<file path="config.mk">
export PLATFORM = asap7
export DESIGN_NAME = round_input_sync
export DESIGN_NICKNAME = d
export VERILOG_FILES = /design/src/rtl/round_input_sync_pkg.sv /design/src/rtl/round_input_sync_key_debounce.sv /design/src/rtl/round_input_sync.sv
export SDC_FILE = /design/constraint.sdc
export NUM_CORES = 1
export LEC_CHECK = 0
export BUFFER_PORTS_ARGS = -buffer_cell BUFx2_ASAP7_75t_R
export CAP_MARGIN = 10
export CORE_ASPECT_RATIO = 0.9
export CORE_MARGIN = 1.5
export CORE_UTILIZATION = 56
export CORNER = TC
export CTS_BUF_LIST = BUFx8_ASAP7_75t_R
export DETAILED_ROUTE_END_ITERATION = 10
export PLACE_DENSITY_LB_ADDON = 0.1
export SYNTH_ARGS = -nofsm -noshare
export SYNTH_HDL_FRONTEND = slang
export SYNTH_SLANG_ARGS = --single-unit
</file>
<file path="constraint.sdc">
# times in ps, capacitances in fF
create_clock -name clk -period 310 [get_ports clk]
set_clock_uncertainty 20 [all_clocks]
set_input_delay 15.5 -clock clk [delete_from_list [all_inputs] [get_ports clk]]
set_output_delay 15.5 -clock clk [all_outputs]
set_load 10 [all_outputs]
</file>
<file path="src/rtl/round_input_sync_pkg.sv">
// rtl/round_input_sync_pkg.sv - animal encodings, scenario bit map and round FSM states
package round_input_sync_pkg;

  typedef enum logic {
    WAIT_CHOOSE = 1'b0,
    LOCKED      = 1'b1
  } round_state_t;

  localparam logic [2:0] ANIMAL_CAT     = 3'b001;
  localparam logic [2:0] ANIMAL_DOG     = 3'b010;
  localparam logic [2:0] ANIMAL_CHICKEN = 3'b100;

  // Scenario names read {p2}{p1}; catCat sits in the MSB.
  localparam int SCEN_CAT_CAT         = 8;
  localparam int SCEN_CAT_DOG         = 7;
  localparam int SCEN_CAT_CHICKEN     = 6;
  localparam int SCEN_DOG_CAT         = 5;
  localparam int SCEN_DOG_DOG         = 4;
  localparam int SCEN_DOG_CHICKEN     = 3;
  localparam int SCEN_CHICKEN_CAT     = 2;
  localparam int SCEN_CHICKEN_DOG     = 1;
  localparam int SCEN_CHICKEN_CHICKEN = 0;

  localparam logic [8:0] SCENARIO_RESET = 9'b1_0000_0000;

  function automatic logic is_animal(input logic [2:0] v);
    return (v == ANIMAL_CAT) || (v == ANIMAL_DOG) || (v == ANIMAL_CHICKEN);
  endfunction

  function automatic logic [8:0] scenario_of(input logic [2:0] p2, input logic [2:0] p1);
    logic [8:0] s;
    s = '0;
    case ({p2, p1})
      {ANIMAL_CAT,     ANIMAL_CAT}:     s[SCEN_CAT_CAT]         = 1'b1;
      {ANIMAL_CAT,     ANIMAL_DOG}:     s[SCEN_CAT_DOG]         = 1'b1;
      {ANIMAL_CAT,     ANIMAL_CHICKEN}: s[SCEN_CAT_CHICKEN]     = 1'b1;
      {ANIMAL_DOG,     ANIMAL_CAT}:     s[SCEN_DOG_CAT]         = 1'b1;
      {ANIMAL_DOG,     ANIMAL_DOG}:     s[SCEN_DOG_DOG]         = 1'b1;
      {ANIMAL_DOG,     ANIMAL_CHICKEN}: s[SCEN_DOG_CHICKEN]     = 1'b1;
      {ANIMAL_CHICKEN, ANIMAL_CAT}:     s[SCEN_CHICKEN_CAT]     = 1'b1;
      {ANIMAL_CHICKEN, ANIMAL_DOG}:     s[SCEN_CHICKEN_DOG]     = 1'b1;
      {ANIMAL_CHICKEN, ANIMAL_CHICKEN}: s[SCEN_CHICKEN_CHICKEN] = 1'b1;
      default:                          s = SCENARIO_RESET;
    endcase
    return s;
  endfunction

endpackage

</file>
<file path="src/rtl/round_input_sync_key_debounce.sv">
// rtl/round_input_sync_key_debounce.sv - active-low key: 2-flop sync, mismatch-count debounce, press pulse
module key_debounce #(
  parameter int DB_CYCLES = 500000,
  parameter int DB_W      = 19
) (
  input  logic clk,
  input  logic resetn,
  input  logic raw,
  output logic pulse
);

  logic            sync1;
  logic            sync2;
  logic            stable;
  logic            stable_d;
  logic [DB_W-1:0] cnt;

  always_ff @(posedge clk or negedge resetn) begin
    if (!resetn) begin
      sync1    <= 1'b1;
      sync2    <= 1'b1;
      stable   <= 1'b1;
      stable_d <= 1'b1;
      cnt      <= '0;
      pulse    <= 1'b0;
    end else begin
      sync1    <= raw;
      sync2    <= sync1;
      stable_d <= stable;
      // Falling edge of the debounced level is the press; release is silent.
      pulse    <= stable_d & ~stable;
      if (sync2 == stable) begin
        cnt <= '0;
      end else if (cnt == DB_W'(DB_CYCLES - 1)) begin
        stable <= sync2;
        cnt    <= '0;
      end else begin
        cnt <= cnt + 1'b1;
      end
    end
  end

endmodule

</file>
<file path="src/rtl/round_input_sync.sv">
// rtl/round_input_sync.sv - debounced buttons and latched player matchup for one game round
module round_input_sync
  import round_input_sync_pkg::*;
#(
  parameter int DB_CYCLES = 500000,
  parameter int DB_W      = 19
) (
  input  logic       clk,
  input  logic       resetn,
  input  logic [2:0] key_n,
  input  logic [2:0] sw_p1,
  input  logic [2:0] sw_p2,
  output logic       cont_pulse,
  output logic       reset_game_pulse,
  output logic [8:0] scenario,
  output logic       scenario_valid,
  output logic       locked,
  output logic       choice_error
);

  logic         choose_pulse;
  logic [5:0]   sw_meta;
  logic [5:0]   sw_sync;
  logic [2:0]   p1_sync;
  logic [2:0]   p2_sync;
  round_state_t state_q;
  round_state_t state_d;
  logic [8:0]   scenario_d;
  logic         valid_d;
  logic         error_d;

  key_debounce #(.DB_CYCLES(DB_CYCLES), .DB_W(DB_W)) u_cont (
    .clk(clk), .resetn(resetn), .raw(key_n[0]), .pulse(cont_pulse)
  );

  key_debounce #(.DB_CYCLES(DB_CYCLES), .DB_W(DB_W)) u_choose (
    .clk(clk), .resetn(resetn), .raw(key_n[1]), .pulse(choose_pulse)
  );

  key_debounce #(.DB_CYCLES(DB_CYCLES), .DB_W(DB_W)) u_reset_game (
    .clk(clk), .resetn(resetn), .raw(key_n[2]), .pulse(reset_game_pulse)
  );

  always_ff @(posedge clk or negedge resetn) begin
    if (!resetn) begin
      sw_meta <= '0;
      sw_sync <= '0;
    end else begin
      sw_meta <= {sw_p2, sw_p1};
      sw_sync <= sw_meta;
    end
  end

  assign p2_sync = sw_sync[5:3];
  assign p1_sync = sw_sync[2:0];

  // Priority reset_game > continue > choose; a lower pulse in the same cycle is dropped.
  always_comb begin
    state_d    = state_q;
    scenario_d = scenario;
    valid_d    = 1'b0;
    error_d    = choice_error;
    if (reset_game_pulse) begin
      state_d    = WAIT_CHOOSE;
      scenario_d = SCENARIO_RESET;
      error_d    = 1'b0;
    end else if (cont_pulse) begin
      if (state_q == LOCKED) begin
        state_d = WAIT_CHOOSE;
      end
    end else if (choose_pulse && (state_q == WAIT_CHOOSE)) begin
      if (is_animal(p2_sync) && is_animal(p1_sync)) begin
        scenario_d = scenario_of(p2_sync, p1_sync);
        valid_d    = 1'b1;
        error_d    = 1'b0;
        state_d    = LOCKED;
      end else begin
        error_d = 1'b1;
      end
    end
  end

  always_ff @(posedge clk or negedge resetn) begin
    if (!resetn) begin
      state_q        <= WAIT_CHOOSE;
      scenario       <= SCENARIO_RESET;
      scenario_valid <= 1'b0;
      choice_error   <= 1'b0;
    end else begin
      state_q        <= state_d;
      scenario       <= scenario_d;
      scenario_valid <= valid_d;
      choice_error   <= error_d;
    end
  end

  assign locked = (state_q == LOCKED);

endmodule

</file>
# ---- Yosys cells after proc, flatten, opt, wreduce, memory -nomap -nowiden
# Index checks and enable logic that the tools add are counted.
dict set report totals {
  input_bits 11
  word_cells 106
  output_inout_bits 14
  register_bits 96
}
dict set report op_classes {
  n_mux 31
  n_addsub 3
  n_bitwise 10
  n_eq_ne 21
  reduce_logical 17
}
# operator n
set op_table {}
lappend op_table {{$mux W19} 6}
lappend op_table {{$add A19 B1 Y19 const B} 3}
lappend op_table {{$eq A19 B19 Y1 const B} 3}
lappend op_table {{$mux W9} 4}
lappend op_table {{$mux W1} 21}
lappend op_table {{$eq A6 B5 Y1 const B} 3}
lappend op_table {{$eq A6 B6 Y1 const B} 3}
lappend op_table {{$eq A6 B4 Y1 const B} 2}
lappend op_table {{$reduce_and A2 Y1} 5}
lappend op_table {{$reduce_or A8 Y1} 1}
lappend op_table {{$not A1 Y1} 7}
lappend op_table {{$eq A3 B1 Y1 const B} 2}
lappend op_table {{$eq A3 B2 Y1 const B} 2}
lappend op_table {{$eq A3 B3 Y1 const B} 2}
lappend op_table {{$reduce_bool A3 Y1} 2}
lappend op_table {{$logic_or A1 B1 Y1} 4}
lappend op_table {{$reduce_bool A2 Y1} 2}
lappend op_table {{$and A1 B1 Y1} 3}
lappend op_table {{$eq A1 B1 Y1} 3}
lappend op_table {{$reduce_and A3 Y1} 1}
lappend op_table {{$logic_and A1 B1 Y1} 2}
lappend op_table {{$ne A2 B1 Y1 const B} 1}

# ---- Logic depth before layout (Yosys ltp)
# Gate-level depths: netlist of run 1.
dict set report logic_depth {
  ltp_word 8
  ltp_mapped 7
  depth_no_buf 5
}

# ---- Hierarchy
# Synthesis of run 1 repeated with hierarchy kept, for this count alone.
dict set report unflattened {
  hier_cells 428
  hier_area_um2 68.205
}
# module seq_area_each_um2 n_inst area_per_inst_um2 cells_per_inst
set by_module_without_submodules {}
lappend by_module_without_submodules {key_debounce 9.098 3 17.336 107}
lappend by_module_without_submodules {round_input_sync 9.098 1 16.198 107}

# ---- Worst setup path before layout of run 1
# No wires, ideal clock.
dict set report synth_timing {
  kind {reg2reg}
  from {reg u_reset_game.cnt[0]}
  to {reg u_reset_game.cnt[17]}
  n_path_buf 1
  setup_time_ps 8.5
  slack_ps -31.0
  period_less_slack_ps 341.0
  t_arrival_ps 312.4
  path_stages_with_launch 7
  t_required_ps 281.5
  cell_sequence {DFFASRHQNx1 > OR5x1 > BUFx6f > OR5x1 > OR5x1 > AND2x4 > OA211x2}
}
dict set report synth_between {
  elab_chain_cells 3
  elab_cells_between_ends 4
  cone_classes {add/sub: 1; eq/ne: 1; mux: 2}
}
# item line
set synth_lines {}
lappend synth_lines {{start: declaration} round_input_sync_key_debounce.sv:16} ;# logic [DB_W-1:0] cnt;
lappend synth_lines {{start signal: assignment} round_input_sync_key_debounce.sv:38} ;# cnt <= cnt + 1'b1;
lappend synth_lines {{$add A19 B1 Y19 or $eq A19 B19 Y1 (tied branches)} {round_input_sync_key_debounce.sv:38, round_input_sync_key_debounce.sv:34}}
lappend synth_lines {{$mux W19 *} round_input_sync_key_debounce.sv:34} ;# end else if (cnt == DB_W'(DB_CYCLES - 1)) begin
lappend synth_lines {{$mux W19 *} round_input_sync_key_debounce.sv:32} ;# if (sync2 == stable) begin
# Mark *: on every way between the ends. The rest lies on a longest branch, timed or not.
# A chain may end at the register's enable or synchronous reset.

# ---- Final worst setup path of run 1
dict set report layout_timing {
  from {reg u_reset_game.cnt[3]}
  to {reg u_reset_game.cnt[17]}
}
# The elaborated chain is that of the path after synthesis.

==> metrics.txt, run 1 <==
# TYPE chip_impl_metric gauge
chip_impl_info{name="outcome",value="complete, but fails checks"} 1
chip_impl_info{name="violations",value="setup timing"} 1
chip_impl_metric{name="gpl.final_weighted_congestion",unit=""} 0.509
chip_impl_metric{name="synth.top_cell.area_share",unit=""} 0.592
chip_impl_info{name="worst_r2r_startpoint",value="u_reset_game.cnt[3]$_DFF_PN0_"} 1
chip_impl_metric{name="grt_start_max_net_pins",unit=""} 34
chip_impl_metric{name="antenna_cells_inserted",unit=""} 0
chip_impl_metric{name="postSynthRegisterBits",unit=""} 96
chip_impl_metric{name="cts_htree_levels",unit=""} 3
chip_impl_metric{name="synth_area_per_cell",unit="um^2"} 0.165
chip_impl_metric{name="finalNetCount",unit=""} 593
chip_impl_metric{name="r2r_cells",unit=""} 5
chip_impl_info{name="start_kind",value="register"} 1
chip_impl_metric{name="io_buffers",unit=""} 24
chip_impl_info{name="timing.rr.end",value="u_reset_game.cnt[17]$_DFF_PN0_"} 1
chip_impl_metric{name="dpl_cell_area",unit="um^2"} 72.6
chip_impl_info{name="yosys.area.top_type",value="DFFASRHQNx1_ASAP7_75t_R"} 1
chip_impl_metric{name="critPathArrivalTime",unit="ps"} 339
chip_impl_metric{name="drt_iter0_drc",unit=""} 89
chip_impl_metric{name="cap_violations",unit=""} 0
chip_impl_metric{name="fp.dieArea",unit="um^2"} 182
chip_impl_metric{name="final-setup-viol-count",unit=""} 1
chip_impl_info{name="synth.top_cells.by_area",value="DFFASRHQNx1_ASAP7_75t_R (59%), AND3x1_ASAP7_75t_R (7.0%), NAND2x1_ASAP7_75t_R (5.0%), XOR2x2_ASAP7_75t_R (3.9%), OR3x1_ASAP7_75t_R (3.3%)"} 1
chip_impl_metric{name="num-fill-cells",unit=""} 550
chip_impl_metric{name="dr_total_vias",unit=""} 4068
chip_impl_metric{name="fraction_of_layout_cells_with_a_size_suffix_above_1",unit=""} 0.317
chip_impl_metric{name="pin_count",unit=""} 25
chip_impl_metric{name="final_antenna_net_count",unit=""} 0
chip_impl_info{name="clock_tree_from_tritoncts",value="built"} 1
chip_impl_metric{name="number_of_buffers_inserted_during_clock_tree_synthesis",unit=""} 9
chip_impl_metric{name="wirelength",unit="um"} 1060
chip_impl_metric{name="grt_pass1_vias",unit=""} 3941
chip_impl_metric{name="final_period_minus_worst_setup_slack",unit="ps"} 310
chip_impl_metric{name="cellPowerDensity",unit="nW/um^2"} 6850
chip_impl_metric{name="report.final.hold_viol_count",unit=""} 0
chip_impl_metric{name="grt_first_pass_wirelength",unit="um"} 1770
chip_impl_metric{name="synth_cell_types",unit=""} 27
chip_impl_metric{name="gr-total-overflow",unit=""} 0
chip_impl_metric{name="maxClockFrequency",unit="GHz"} 3.22
chip_impl_metric{name="p_leak",unit="nW"} 56.5
chip_impl_metric{name="postLayoutCoreUtil",unit=""} 0.737
chip_impl_info{name="rsz_0062_raised_after_global_routing",value="yes"} 1
chip_impl_metric{name="maximum_fanout_encountered_on_the_critical_timing_path",unit=""} 5
chip_impl_metric{name="fin_setup_tns",unit="ps"} -0.407
chip_impl_metric{name="clock_latency",unit="ps"} 55
chip_impl_metric{name="floorplan.die.width",unit="um"} 14.0
chip_impl_metric{name="stdcell_area",unit="um^2"} 78.9
chip_impl_metric{name="worstMarginPinSlew",unit="ps"} 159
chip_impl_metric{name="coreArea",unit="um^2"} 107
chip_impl_metric{name="cts_sinks",unit=""} 96
chip_impl_info{name="critPathCaptureType",value="register"} 1
chip_impl_metric{name="synthToLayoutAreaGrowth",unit="%"} 28.4
chip_impl_metric{name="final-max-slew-violation-count",unit=""} 0
chip_impl_metric{name="synthesis_warnings",unit=""} 1
chip_impl_metric{name="clk_path_buf_depth",unit=""} 2
chip_impl_metric{name="worst_vdd_ir",unit="uV"} 5110
chip_impl_info{name="layout.cells.most_common_list",value="DFFASRHQNx1_ASAP7_75t_R (96), TIEHIx1_ASAP7_75t_R (96), BUFx2_ASAP7_75t_R (64), AND3x1_ASAP7_75t_R (49)"} 1
chip_impl_metric{name="yosysSeqAreaShare",unit=""} 0.592
chip_impl_metric{name="start_util",unit=""} 0.574
chip_impl_metric{name="via_per_inst",unit=""} 6.17
chip_impl_metric{name="grt_use_m3",unit=""} 0.165
chip_impl_info{name="grt_most_used_layer",value="M3"} 1
chip_impl_metric{name="dr.pass1.iters",unit=""} 3
chip_impl_metric{name="final_min_period_over_clock_period",unit=""} 1.00
chip_impl_metric{name="m2_usage",unit=""} 0.161
chip_impl_metric{name="globalRoutem4Util",unit=""} 0.0181
chip_impl_metric{name="clkSlewWorstSetupHoldPaths",unit="ps"} 20
chip_impl_metric{name="synth_cells",unit=""} 373
chip_impl_metric{name="worst_slew_margin_rel",unit=""} 0.504
chip_impl_metric{name="regToRegSetupSlack",unit="ps"} -0.4
chip_impl_info{name="worst-setup-path-type",value="register to register"} 1
chip_impl_metric{name="syn_area",unit="um^2"} 61.4
chip_impl_metric{name="die_height",unit="um"} 12.9
chip_impl_metric{name="remaining_drc_errors",unit=""} 0
chip_impl_metric{name="post_dr_wirelength_cell",unit="um"} 1.60
chip_impl_metric{name="post-dp-hpwl",unit="um"} 710
chip_impl_metric{name="fp-row-count",unit=""} 36
chip_impl_metric{name="worst_ep_required_time",unit="ps"} 339
chip_impl_info{name="hp-class",value="input port to asynchronous set/reset pin"} 1
chip_impl_info{name="clock_tree.root_cell",value="BUFx8_ASAP7_75t_R"} 1
chip_impl_metric{name="postLayoutSetupSlackWorst",unit="ps"} -0.407
chip_impl_metric{name="place_worst_setup_slack",unit="ps"} 1.22
chip_impl_metric{name="track_usage",unit=""} 0.0741
logic make-up (layout without fill, tap and decap cells):
kind of cell              Yosys count  after routing  synth area share
buffers and inverters              50            169            0.0401
DFF                                96             96             0.592
other                               1             96          0.000712
xor gates and xnor gates           17             17            0.0444
AOI/OAI and AO/OA                  32             32            0.0603
and+or+nand+nor                   177            177             0.262
per-layer routing:
| layer | vias to the layer above | wire length, um |
|---|---|---|
| M7 | - | 0 |
| M6 | 0 | 0 |
| M5 | 0 | 15 |
| M4 | 17 | 81 |
| M3 | 187 | 582 |
| M2 | 2289 | 377 |
| M1 | 1575 | - |
worst max-delay path, cell delays in order, from the launching register on:
cell and delay [ps]:
DFFASRHQNx1_ASAP7_75t_R 63, OR5x1_ASAP7_75t_R 57, OR5x1_ASAP7_75t_R 41, OR5x1_ASAP7_75t_R 58
AND2x4_ASAP7_75t_R 30, OA211x2_ASAP7_75t_R 35
through the flow:
stage                     instances  power (mW)  hold slack, ps
final                           659       0.540           0.541
after CTS                       655       0.543           0.975
after global routing            659       0.557            2.57
after detailed placement        598       0.279           0.999
after global placement          598       0.278           0.952
after floorplan                 468       0.261           -31.2
synth_stat cells:
cell and instances:
AND2x2_ASAP7_75t_R 16, AND2x4_ASAP7_75t_R 1, AND3x1_ASAP7_75t_R 49, AND4x1_ASAP7_75t_R 7
AND5x1_ASAP7_75t_R 4, AO21x1_ASAP7_75t_R 4, AO32x1_ASAP7_75t_R 6, AOI22x1_ASAP7_75t_R 1
BUFx2_ASAP7_75t_R 6, BUFx6f_ASAP7_75t_R 1, DFFASRHQNx1_ASAP7_75t_R 96, INVx1_ASAP7_75t_R 43
NAND2x1_ASAP7_75t_R 35, NOR2x1_ASAP7_75t_R 11, OA211x2_ASAP7_75t_R 3, OA21x2_ASAP7_75t_R 4
OA221x2_ASAP7_75t_R 1, OAI21x1_ASAP7_75t_R 13, OR2x2_ASAP7_75t_R 16, OR2x4_ASAP7_75t_R 1
OR3x1_ASAP7_75t_R 23, OR4x1_ASAP7_75t_R 7, OR4x2_ASAP7_75t_R 1, OR5x1_ASAP7_75t_R 6
TIEHIx1_ASAP7_75t_R 1, XNOR2x2_ASAP7_75t_R 2, XOR2x2_ASAP7_75t_R 15
where the power goes:
part,total [mW],switching [mW],internal (mW)
Combinational,0.0540,0.0303,0.0236
Clock,0.258,0.143,0.115
Sequential,0.229,0.00406,0.224
Total,0.540,0.177,0.363
repair_timing:
| item | in CTS | in global routing |
|---|---|---|
| setup buffers | 0 | 4 |
| resized for setup | 0 | 1 |
| pin swaps | 1 | 3 |
| endpoints found under the setup margin | 1 | 3 |
| hold buffers | 41 | 0 |
| hold endpoints to repair | 55 | 0 |
how the worst max path moves through the flow:
stage	from	cells past startpoint	slack [ps]	end
2_1_floorplan	u_reset_game.cnt[1]$_DFF_PN0_	6	-24	u_reset_game.cnt[17]$_DFF_PN0_
3_3_place_gp	u_reset_game.cnt[4]$_DFF_PN0_	5	7	u_reset_game.cnt[17]$_DFF_PN0_
3_5_place_dp	u_reset_game.cnt[4]$_DFF_PN0_	5	1	u_reset_game.cnt[17]$_DFF_PN0_
4_1_cts	u_reset_game.cnt[4]$_DFF_PN0_	6	2	u_reset_game.cnt[17]$_DFF_PN0_
5_1_grt	u_reset_game.cnt[3]$_DFF_PN0_	5	-8	u_reset_game.cnt[17]$_DFF_PN0_
6_report	u_reset_game.cnt[3]$_DFF_PN0_	5	-0.4	u_reset_game.cnt[17]$_DFF_PN0_
area by class of cell:
| type | count | area [um^2] | share of cell area |
|---|---|---|---|
| Multi-Input combinational cell | 226 | 22.5 | 0.286 |
| Timing Repair Buffer | 110 | 8.86 | 0.112 |
| Sequential cell | 96 | 36.4 | 0.461 |
| Tap cell | 72 | 2.10 | 0.0266 |
| Tie cell | 96 | 4.20 | 0.0532 |
| Inverter | 43 | 1.88 | 0.0238 |
| Clock inverter | 7 | 1.36 | 0.0172 |
| Clock buffer | 9 | 1.57 | 0.0200 |
flip-flops by register name, indices dropped and copies added (netlist names), 6 cells and up:
register          count
u_choose.cnt         19
u_reset_game.cnt     19
sw_sync               6
u_cont.cnt           19
scenario              9
sw_meta               6
Power figures use the tool's default switching activity.
==> run 2: changes to the inputs <==
--- a/config.mk
+++ b/config.mk
@@ -7,9 +7,11 @@
 export LEC_CHECK = 0
 export BUFFER_PORTS_ARGS = -buffer_cell BUFx2_ASAP7_75t_R
 export CAP_MARGIN = 10
+export CELL_PAD_IN_SITES_DETAIL_PLACEMENT = 2
+export CELL_PAD_IN_SITES_GLOBAL_PLACEMENT = 2
 export CORE_ASPECT_RATIO = 0.9
 export CORE_MARGIN = 1.5
-export CORE_UTILIZATION = 56
+export CORE_UTILIZATION = 41
 export CORNER = TC
 export CTS_BUF_LIST = BUFx8_ASAP7_75t_R
 export DETAILED_ROUTE_END_ITERATION = 10
==> metrics.txt, run 2 (same netlist as run 1, synthesis figures left out) <==
# TYPE chip_impl_metric gauge
chip_impl_info{name="outcome",value="finished, final reports clean"} 1
chip_impl_metric{name="final_period_minus_worst_setup_slack",unit="ps"} 304
chip_impl_metric{name="p_sw",unit="mW"} 0.169
chip_impl_metric{name="post-dp-hpwl",unit="um"} 857
chip_impl_metric{name="switching_part_of_the_total",unit=""} 0.309
chip_impl_info{name="critPathCaptureType",value="register"} 1
chip_impl_metric{name="p_leak",unit="nW"} 56.6
chip_impl_metric{name="maxClockFrequency",unit="GHz"} 3.29
chip_impl_metric{name="report.final.hold_viol_count",unit=""} 0
chip_impl_metric{name="synthToLayoutAreaGrowth",unit="%"} 28.1
chip_impl_metric{name="start_util",unit=""} 0.421
chip_impl_metric{name="pin_count",unit=""} 25
chip_impl_metric{name="power.sequential.fraction",unit=""} 0.418
chip_impl_metric{name="fp-row-count",unit=""} 42
chip_impl_metric{name="dr.pass1.iters",unit=""} 3
chip_impl_metric{name="clk_path_buf_depth",unit=""} 2
chip_impl_metric{name="clock_latency",unit="ps"} 56
chip_impl_metric{name="number_of_buffers_inserted_during_clock_tree_synthesis",unit=""} 9
chip_impl_metric{name="final-max-slew-violation-count",unit=""} 0
chip_impl_metric{name="fraction_of_layout_cells_with_a_size_suffix_above_1",unit=""} 0.318
chip_impl_metric{name="placed_cells_incl_taps",unit=""} 613
chip_impl_metric{name="final-setup-viol-count",unit=""} 0
chip_impl_info{name="largestRegisters",value="u_choose.cnt (19), u_cont.cnt (19), u_reset_game.cnt (19)"} 1
chip_impl_metric{name="antenna_cells_inserted",unit=""} 0
chip_impl_metric{name="final_min_period_over_clock_period",unit=""} 0.981
chip_impl_metric{name="floorplan.die.width",unit="um"} 15.9
chip_impl_metric{name="gpl.final_weighted_congestion",unit=""} 0.533
chip_impl_metric{name="critPathArrivalTime",unit="ps"} 322
chip_impl_metric{name="worst_slew_margin_rel",unit=""} 0.670
chip_impl_metric{name="coreArea",unit="um^2"} 146
chip_impl_info{name="worst-setup-path-type",value="register to register"} 1
chip_impl_metric{name="power.combinational.fraction",unit=""} 0.101
chip_impl_metric{name="track_usage",unit=""} 0.0695
chip_impl_metric{name="clock_power_share",unit=""} 0.480
chip_impl_info{name="hp-class",value="input port to asynchronous set/reset pin"} 1
chip_impl_metric{name="worst_vdd_ir",unit="uV"} 3090
chip_impl_metric{name="clkSlewWorstSetupHoldPaths",unit="ps"} 18
chip_impl_metric{name="maximum_fanout_encountered_on_the_critical_timing_path",unit=""} 6
chip_impl_metric{name="grt_start_max_net_pins",unit=""} 31
chip_impl_metric{name="remaining_drc_errors",unit=""} 0
chip_impl_metric{name="grt_pass1_vias",unit=""} 4195
chip_impl_metric{name="int_pwr",unit="mW"} 0.378
chip_impl_metric{name="cellPowerDensity",unit="nW/um^2"} 6950
chip_impl_metric{name="worst_ep_required_time",unit="ps"} 328
chip_impl_info{name="layout.cells.most_common_list",value="DFFASRHQNx1_ASAP7_75t_R (96), TIEHIx1_ASAP7_75t_R (96), BUFx2_ASAP7_75t_R (63), AND3x1_ASAP7_75t_R (49), BUFx3_ASAP7_75t_R (47)"} 1
chip_impl_metric{name="drt_iter0_drc",unit=""} 85
chip_impl_metric{name="cts_htree_levels",unit=""} 3
chip_impl_metric{name="worstMarginPinSlew",unit="ps"} 105
chip_impl_metric{name="wirelength_m2",unit="um"} 497
chip_impl_metric{name="grt_first_pass_wirelength",unit="um"} 2070
chip_impl_metric{name="route.m3.wl",unit="um"} 678
chip_impl_metric{name="die_height",unit="um"} 14.6
chip_impl_metric{name="dr_total_vias",unit=""} 4161
chip_impl_metric{name="io_buffers",unit=""} 24
chip_impl_metric{name="via_per_inst",unit=""} 6.19
chip_impl_info{name="clock_tree.root_cell",value="BUFx8_ASAP7_75t_R"} 1
chip_impl_metric{name="number_of_non_filler_instances_in_the_completed_layout",unit=""} 672
chip_impl_info{name="clock_tree_from_tritoncts",value="built"} 1
chip_impl_info{name="start_kind",value="register"} 1
chip_impl_metric{name="finalNetCount",unit=""} 594
chip_impl_metric{name="cts_sinks",unit=""} 96
chip_impl_metric{name="m4RoutedLength",unit="um"} 64
chip_impl_metric{name="wirelength",unit="um"} 1270
chip_impl_info{name="rsz_0062_raised_after_global_routing",value="yes"} 1
chip_impl_metric{name="finalHoldWorstSlack",unit="ps"} 5.36
chip_impl_metric{name="fp.dieArea",unit="um^2"} 232
chip_impl_metric{name="r2r_cells",unit=""} 6
chip_impl_metric{name="cap_violations",unit=""} 0
chip_impl_metric{name="gr-total-overflow",unit=""} 0
chip_impl_metric{name="num-fill-cells",unit=""} 959
chip_impl_metric{name="post_dr_wirelength_cell",unit="um"} 1.89
chip_impl_metric{name="post_cts_resize_count",unit=""} 0
chip_impl_metric{name="final_antenna_net_count",unit=""} 0
## run 2: changes by cell type in the layout (fill, tap and decap cells not counted), sizes merged
cell / previous run / this run
INV: 47 / 48
BUF: 119 / 122
CKINVDC: 3 / 0
## run 2: worst paths after layout
path | slack (ps) | to | startpoint
worst min register to register | 25 | sw_sync[0]$_DFF_PN0_ | sw_meta[0]$_DFF_PN0_
min in group clk | 10 | u_reset_game.sync1$_DFF_PN1_ | key_n[2]
max in group asynchronous | 186 | scenario[8]$_DFFE_PN1P_ | resetn
worst max-delay path | 6 | u_reset_game.cnt[17]$_DFF_PN0_ | u_reset_game.cnt[3]$_DFF_PN0_
worst max register to register | 6 | u_reset_game.cnt[17]$_DFF_PN0_ | u_reset_game.cnt[3]$_DFF_PN0_
worst min-delay path | 5 | u_choose.cnt[8]$_DFF_PN0_ | resetn
## run 2: power groups by stage
stage	logic [mW]	clock network (mW)	registers, mW
floorplan	0.0245	0	0.237
global placement	0.0442	0	0.235
detailed placement	0.0449	0	0.235
CTS	0.0541	0.267	0.229
global route	0.0591	0.278	0.229
finish	0.0554	0.263	0.229
## run 2: critical path, stage by stage, from the launching register on
cell                     delay [ps]
DFFASRHQNx1_ASAP7_75t_R          62
OR5x1_ASAP7_75t_R                53
BUFx3_ASAP7_75t_R                26
OR4x2_ASAP7_75t_R                49
OR3x1_ASAP7_75t_R                35
NAND2x1_ASAP7_75t_R              13
OA211x2_ASAP7_75t_R              28
## run 2: repair_timing
item	CTS	global route
gates cloned	0	0
setup endpoints to repair	1	1
setup buffers	2	1
endpoints found under the hold margin	62	0
hold buffers	40	0
pin swaps	1	2
## run 2: metrics by stage
step | power (mW) | util | area (um^2) | setup WS [ps] | setup TNS, ps
global route | 0.566 | 0.540 | 78.7 | -2.15 | -2.15
detailed placement | 0.280 | 0.502 | 73.1 | 0.731 | 0
CTS | 0.550 | 0.539 | 78.6 | 2.89 | 0
floorplan | 0.261 | - | 65.6 | -24.0 | -104
finish | 0.547 | 0.540 | 78.7 | 5.89 | 0
global placement | 0.279 | 0.502 | 73.1 | 6.03 | 0
## run 2: per-layer routing
layer  share of wire  track usage
M4             0.050       0.0170
M3              0.53        0.148
M2              0.39        0.151
M5             0.024       0.0214
M7                 0            0
M6                 0            0
## run 2: cell type report
| type | count | area (um^2) | share of cell area |
|---|---|---|---|
| flip-flops and latches | 96 | 36.4 | 0.462 |
| clock inverters | 5 | 0.481 | 0.00611 |
| inverters | 43 | 1.88 | 0.0239 |
| multi-input cells | 226 | 22.5 | 0.286 |
| clock buffers | 11 | 1.92 | 0.0245 |
| tie cells | 96 | 4.20 | 0.0534 |
| well taps | 84 | 2.45 | 0.0311 |
| repair buffers | 111 | 8.85 | 0.112 |
==> run 3: changes to the inputs <==
==> constraint.sdc (replaced) <==
# times in ps, capacitances in fF
create_clock -name clk -period 274 [get_ports clk]
set_clock_uncertainty 20 [all_clocks]
set_input_delay 13.7 -clock clk [delete_from_list [all_inputs] [get_ports clk]]
set_output_delay 13.7 -clock clk [all_outputs]
set_load 10 [all_outputs]
==> metrics.txt, run 3 (same netlist as run 1, synthesis figures left out) <==
# TYPE chip_impl_metric gauge
chip_impl_info{name="outcome",value="complete, but fails checks"} 1
chip_impl_info{name="violations",value="setup timing"} 1
chip_impl_metric{name="cap_violations",unit=""} 0
chip_impl_metric{name="dpl_cell_area",unit="um^2"} 76.0
chip_impl_metric{name="pin_count",unit=""} 25
chip_impl_info{name="critPathCaptureType",value="register"} 1
chip_impl_metric{name="die_height",unit="um"} 14.6
chip_impl_metric{name="postLayoutCoreUtil",unit=""} 0.584
chip_impl_metric{name="fraction_of_layout_cells_with_a_size_suffix_above_1",unit=""} 0.391
chip_impl_metric{name="fp.dieArea",unit="um^2"} 232
chip_impl_metric{name="wirelength",unit="um"} 1600
chip_impl_metric{name="antenna_cells_inserted",unit=""} 0
chip_impl_metric{name="finalNetCount",unit=""} 650
chip_impl_metric{name="coreArea",unit="um^2"} 146
chip_impl_info{name="hp-class",value="input port to register"} 1
chip_impl_info{name="rsz_0062_raised_after_global_routing",value="yes"} 1
chip_impl_info{name="worst-setup-path-type",value="register to register"} 1
chip_impl_metric{name="worst_ep_required_time",unit="ps"} 292
chip_impl_metric{name="dr_total_vias",unit=""} 4548
chip_impl_metric{name="post_dr_wirelength_cell",unit="um"} 2.20
chip_impl_metric{name="p_leak",unit="nW"} 69.6
chip_impl_metric{name="power.total",unit="mW"} 0.629
chip_impl_metric{name="track_usage",unit=""} 0.0838
chip_impl_metric{name="final_period_minus_worst_setup_slack",unit="ps"} 311
chip_impl_metric{name="start_util",unit=""} 0.421
chip_impl_info{name="largestRegisters",value="u_choose.cnt (19), u_cont.cnt (19), u_reset_game.cnt (19)"} 1
chip_impl_metric{name="final-setup-viol-count",unit=""} 39
chip_impl_metric{name="synthToLayoutAreaGrowth",unit="%"} 38.6
chip_impl_metric{name="io_buffers",unit=""} 24
chip_impl_metric{name="grt_pass1_vias",unit=""} 4548
chip_impl_metric{name="floorplan.die.width",unit="um"} 15.9
chip_impl_info{name="hold_start",value="key_n[2]"} 1
chip_impl_metric{name="final-max-slew-violation-count",unit=""} 0
chip_impl_metric{name="final_antenna_net_count",unit=""} 0
chip_impl_metric{name="worstMarginPinSlew",unit="ps"} 148
chip_impl_metric{name="grt_start_max_net_pins",unit=""} 32
chip_impl_metric{name="cts_sinks",unit=""} 96
chip_impl_info{name="critPathLaunch",value="u_reset_game.cnt[2]$_DFF_PN0_"} 1
chip_impl_metric{name="worst_slew_margin_rel",unit=""} 0.537
chip_impl_metric{name="gpl.final_weighted_congestion",unit=""} 0.540
chip_impl_metric{name="report.final.hold_viol_count",unit=""} 0
chip_impl_info{name="worst_r2r_startpoint",value="u_reset_game.cnt[2]$_DFF_PN0_"} 1
chip_impl_metric{name="remaining_drc_errors",unit=""} 0
chip_impl_metric{name="clkSlewWorstSetupHoldPaths",unit="ps"} 24
chip_impl_metric{name="gr-total-overflow",unit=""} 0
chip_impl_info{name="clock_tree.root_cell",value="BUFx8_ASAP7_75t_R"} 1
chip_impl_metric{name="finalHoldWorstSlack",unit="ps"} 1.92
chip_impl_metric{name="fp-row-count",unit=""} 42
chip_impl_metric{name="cellPowerDensity",unit="nW/um^2"} 7380
chip_impl_info{name="start_kind",value="register"} 1
chip_impl_metric{name="clk_path_buf_depth",unit=""} 2
chip_impl_info{name="layout.cells.most_common_list",value="DFFASRHQNx1_ASAP7_75t_R (96), TIEHIx1_ASAP7_75t_R (96), BUFx3_ASAP7_75t_R (89), BUFx2_ASAP7_75t_R (65), AND3x1_ASAP7_75t_R (49)"} 1
chip_impl_metric{name="number_of_buffers_inserted_during_clock_tree_synthesis",unit=""} 9
chip_impl_metric{name="maximum_fanout_encountered_on_the_critical_timing_path",unit=""} 5
chip_impl_metric{name="critPathArrivalTime",unit="ps"} 329
chip_impl_metric{name="final_min_period_over_clock_period",unit=""} 1.14
chip_impl_metric{name="worst_vdd_ir",unit="uV"} 3200
chip_impl_metric{name="cts_htree_levels",unit=""} 3
chip_impl_metric{name="stdcell_area",unit="um^2"} 85.2
chip_impl_metric{name="post-dp-hpwl",unit="um"} 886
chip_impl_metric{name="dr.pass1.iters",unit=""} 3
chip_impl_metric{name="drt_iter0_drc",unit=""} 78
chip_impl_metric{name="grt_first_pass_wirelength",unit="um"} 2420
chip_impl_metric{name="maxClockFrequency",unit="GHz"} 3.21
chip_impl_metric{name="clock_latency",unit="ps"} 58
chip_impl_info{name="clock_tree_from_tritoncts",value="built"} 1
chip_impl_metric{name="via_per_inst",unit=""} 6.25
chip_impl_metric{name="postLayoutSetupSlackWorst",unit="ps"} -37.3
==> run 3: cell types whose count changed in the layout (fill, tap and decap cells not counted), sizes merged <==
cell     delta
BUF        +53
CKINVDC     +2
NOR2        +1
==> run 3: where the power goes <==
part | switching, mW | total [mW] | internal (mW) | leakage [nW]
combinational | 0.0400 | 0.0723 | 0.0322 | 52.1
clock | 0.168 | 0.298 | 0.130 | 3.13
sequential | 0.00435 | 0.258 | 0.254 | 14.3
==> run 3: worst paths after layout <==
check                                                   to  slack (ps)  cells past startpoint
min in group asynchronous  u_reset_game.stable$_DFFE_PN1P_          11                      5
max in group asynchronous    u_reset_game.cnt[9]$_DFF_PN0_         123                      6
hold reg to reg                     u_cont.sync2$_DFF_PN1_          28                      1
hold / removal                u_reset_game.sync1$_DFF_PN1_           2                      5
setup reg to reg            u_reset_game.cnt[17]$_DFF_PN0_         -37                      6
setup / recovery            u_reset_game.cnt[17]$_DFF_PN0_         -37                      6
==> run 3: worst max-delay path, stage by stage, from the launching register on <==
cell,delay [ps]
DFFASRHQNx1_ASAP7_75t_R,64
OR5x1_ASAP7_75t_R,55
BUFx3_ASAP7_75t_R,27
OR4x2_ASAP7_75t_R,48
OR3x1_ASAP7_75t_R,37
NAND2x1_ASAP7_75t_R,12
OA211x2_ASAP7_75t_R,28
==> run 3: area by class of cell <==
type | count | area, um^2
fillers | 976 | 60.6
flip-flops and latches | 96 | 36.4
multi-input cells | 227 | 23.2
repair buffers | 166 | 14.2
tie cells | 96 | 4.20
well taps | 84 | 2.45
inverters | 43 | 1.90
clock buffers | 9 | 1.57
clock inverters | 7 | 1.20
==> run 3: metal layers <==
metal | up-vias | GRT usage | wire [um]
M1 | 1690 | - | -
M2 | 2662 | 0.168 | 567
M3 | 165 | 0.188 | 897
M4 | 31 | 0.0285 | 99
M5 | 0 | 0.0212 | 40
M6 | 0 | 0 | 0
M7 | - | 0 | 0
==> run 3: what timing repair did <==
| item | CTS | global route |
|---|---|---|
| setup endpoints to repair | 34 | 44 |
| resized for setup | 12 | 10 |
| setup buffers | 12 | 14 |
| cloned | 0 | 1 |
| pin swaps | 25 | 19 |
| endpoints found under the hold margin | 53 | 0 |
| hold buffers | 42 | 0 |
==> run 3: stage by stage <==
| step | setup WS, ps | instances | TNS [ps] |
|---|---|---|---|
| 2_1_floorplan | -60.0 | 468 | -806 |
| 3_3_place_gp | -29.7 | 645 | -390 |
| 3_5_place_dp | -35.6 | 645 | -464 |
| 4_1_cts | -33.6 | 713 | -336 |
| 5_1_grt | -42.6 | 728 | -786 |
| 6_report | -37.3 | 728 | -600 |
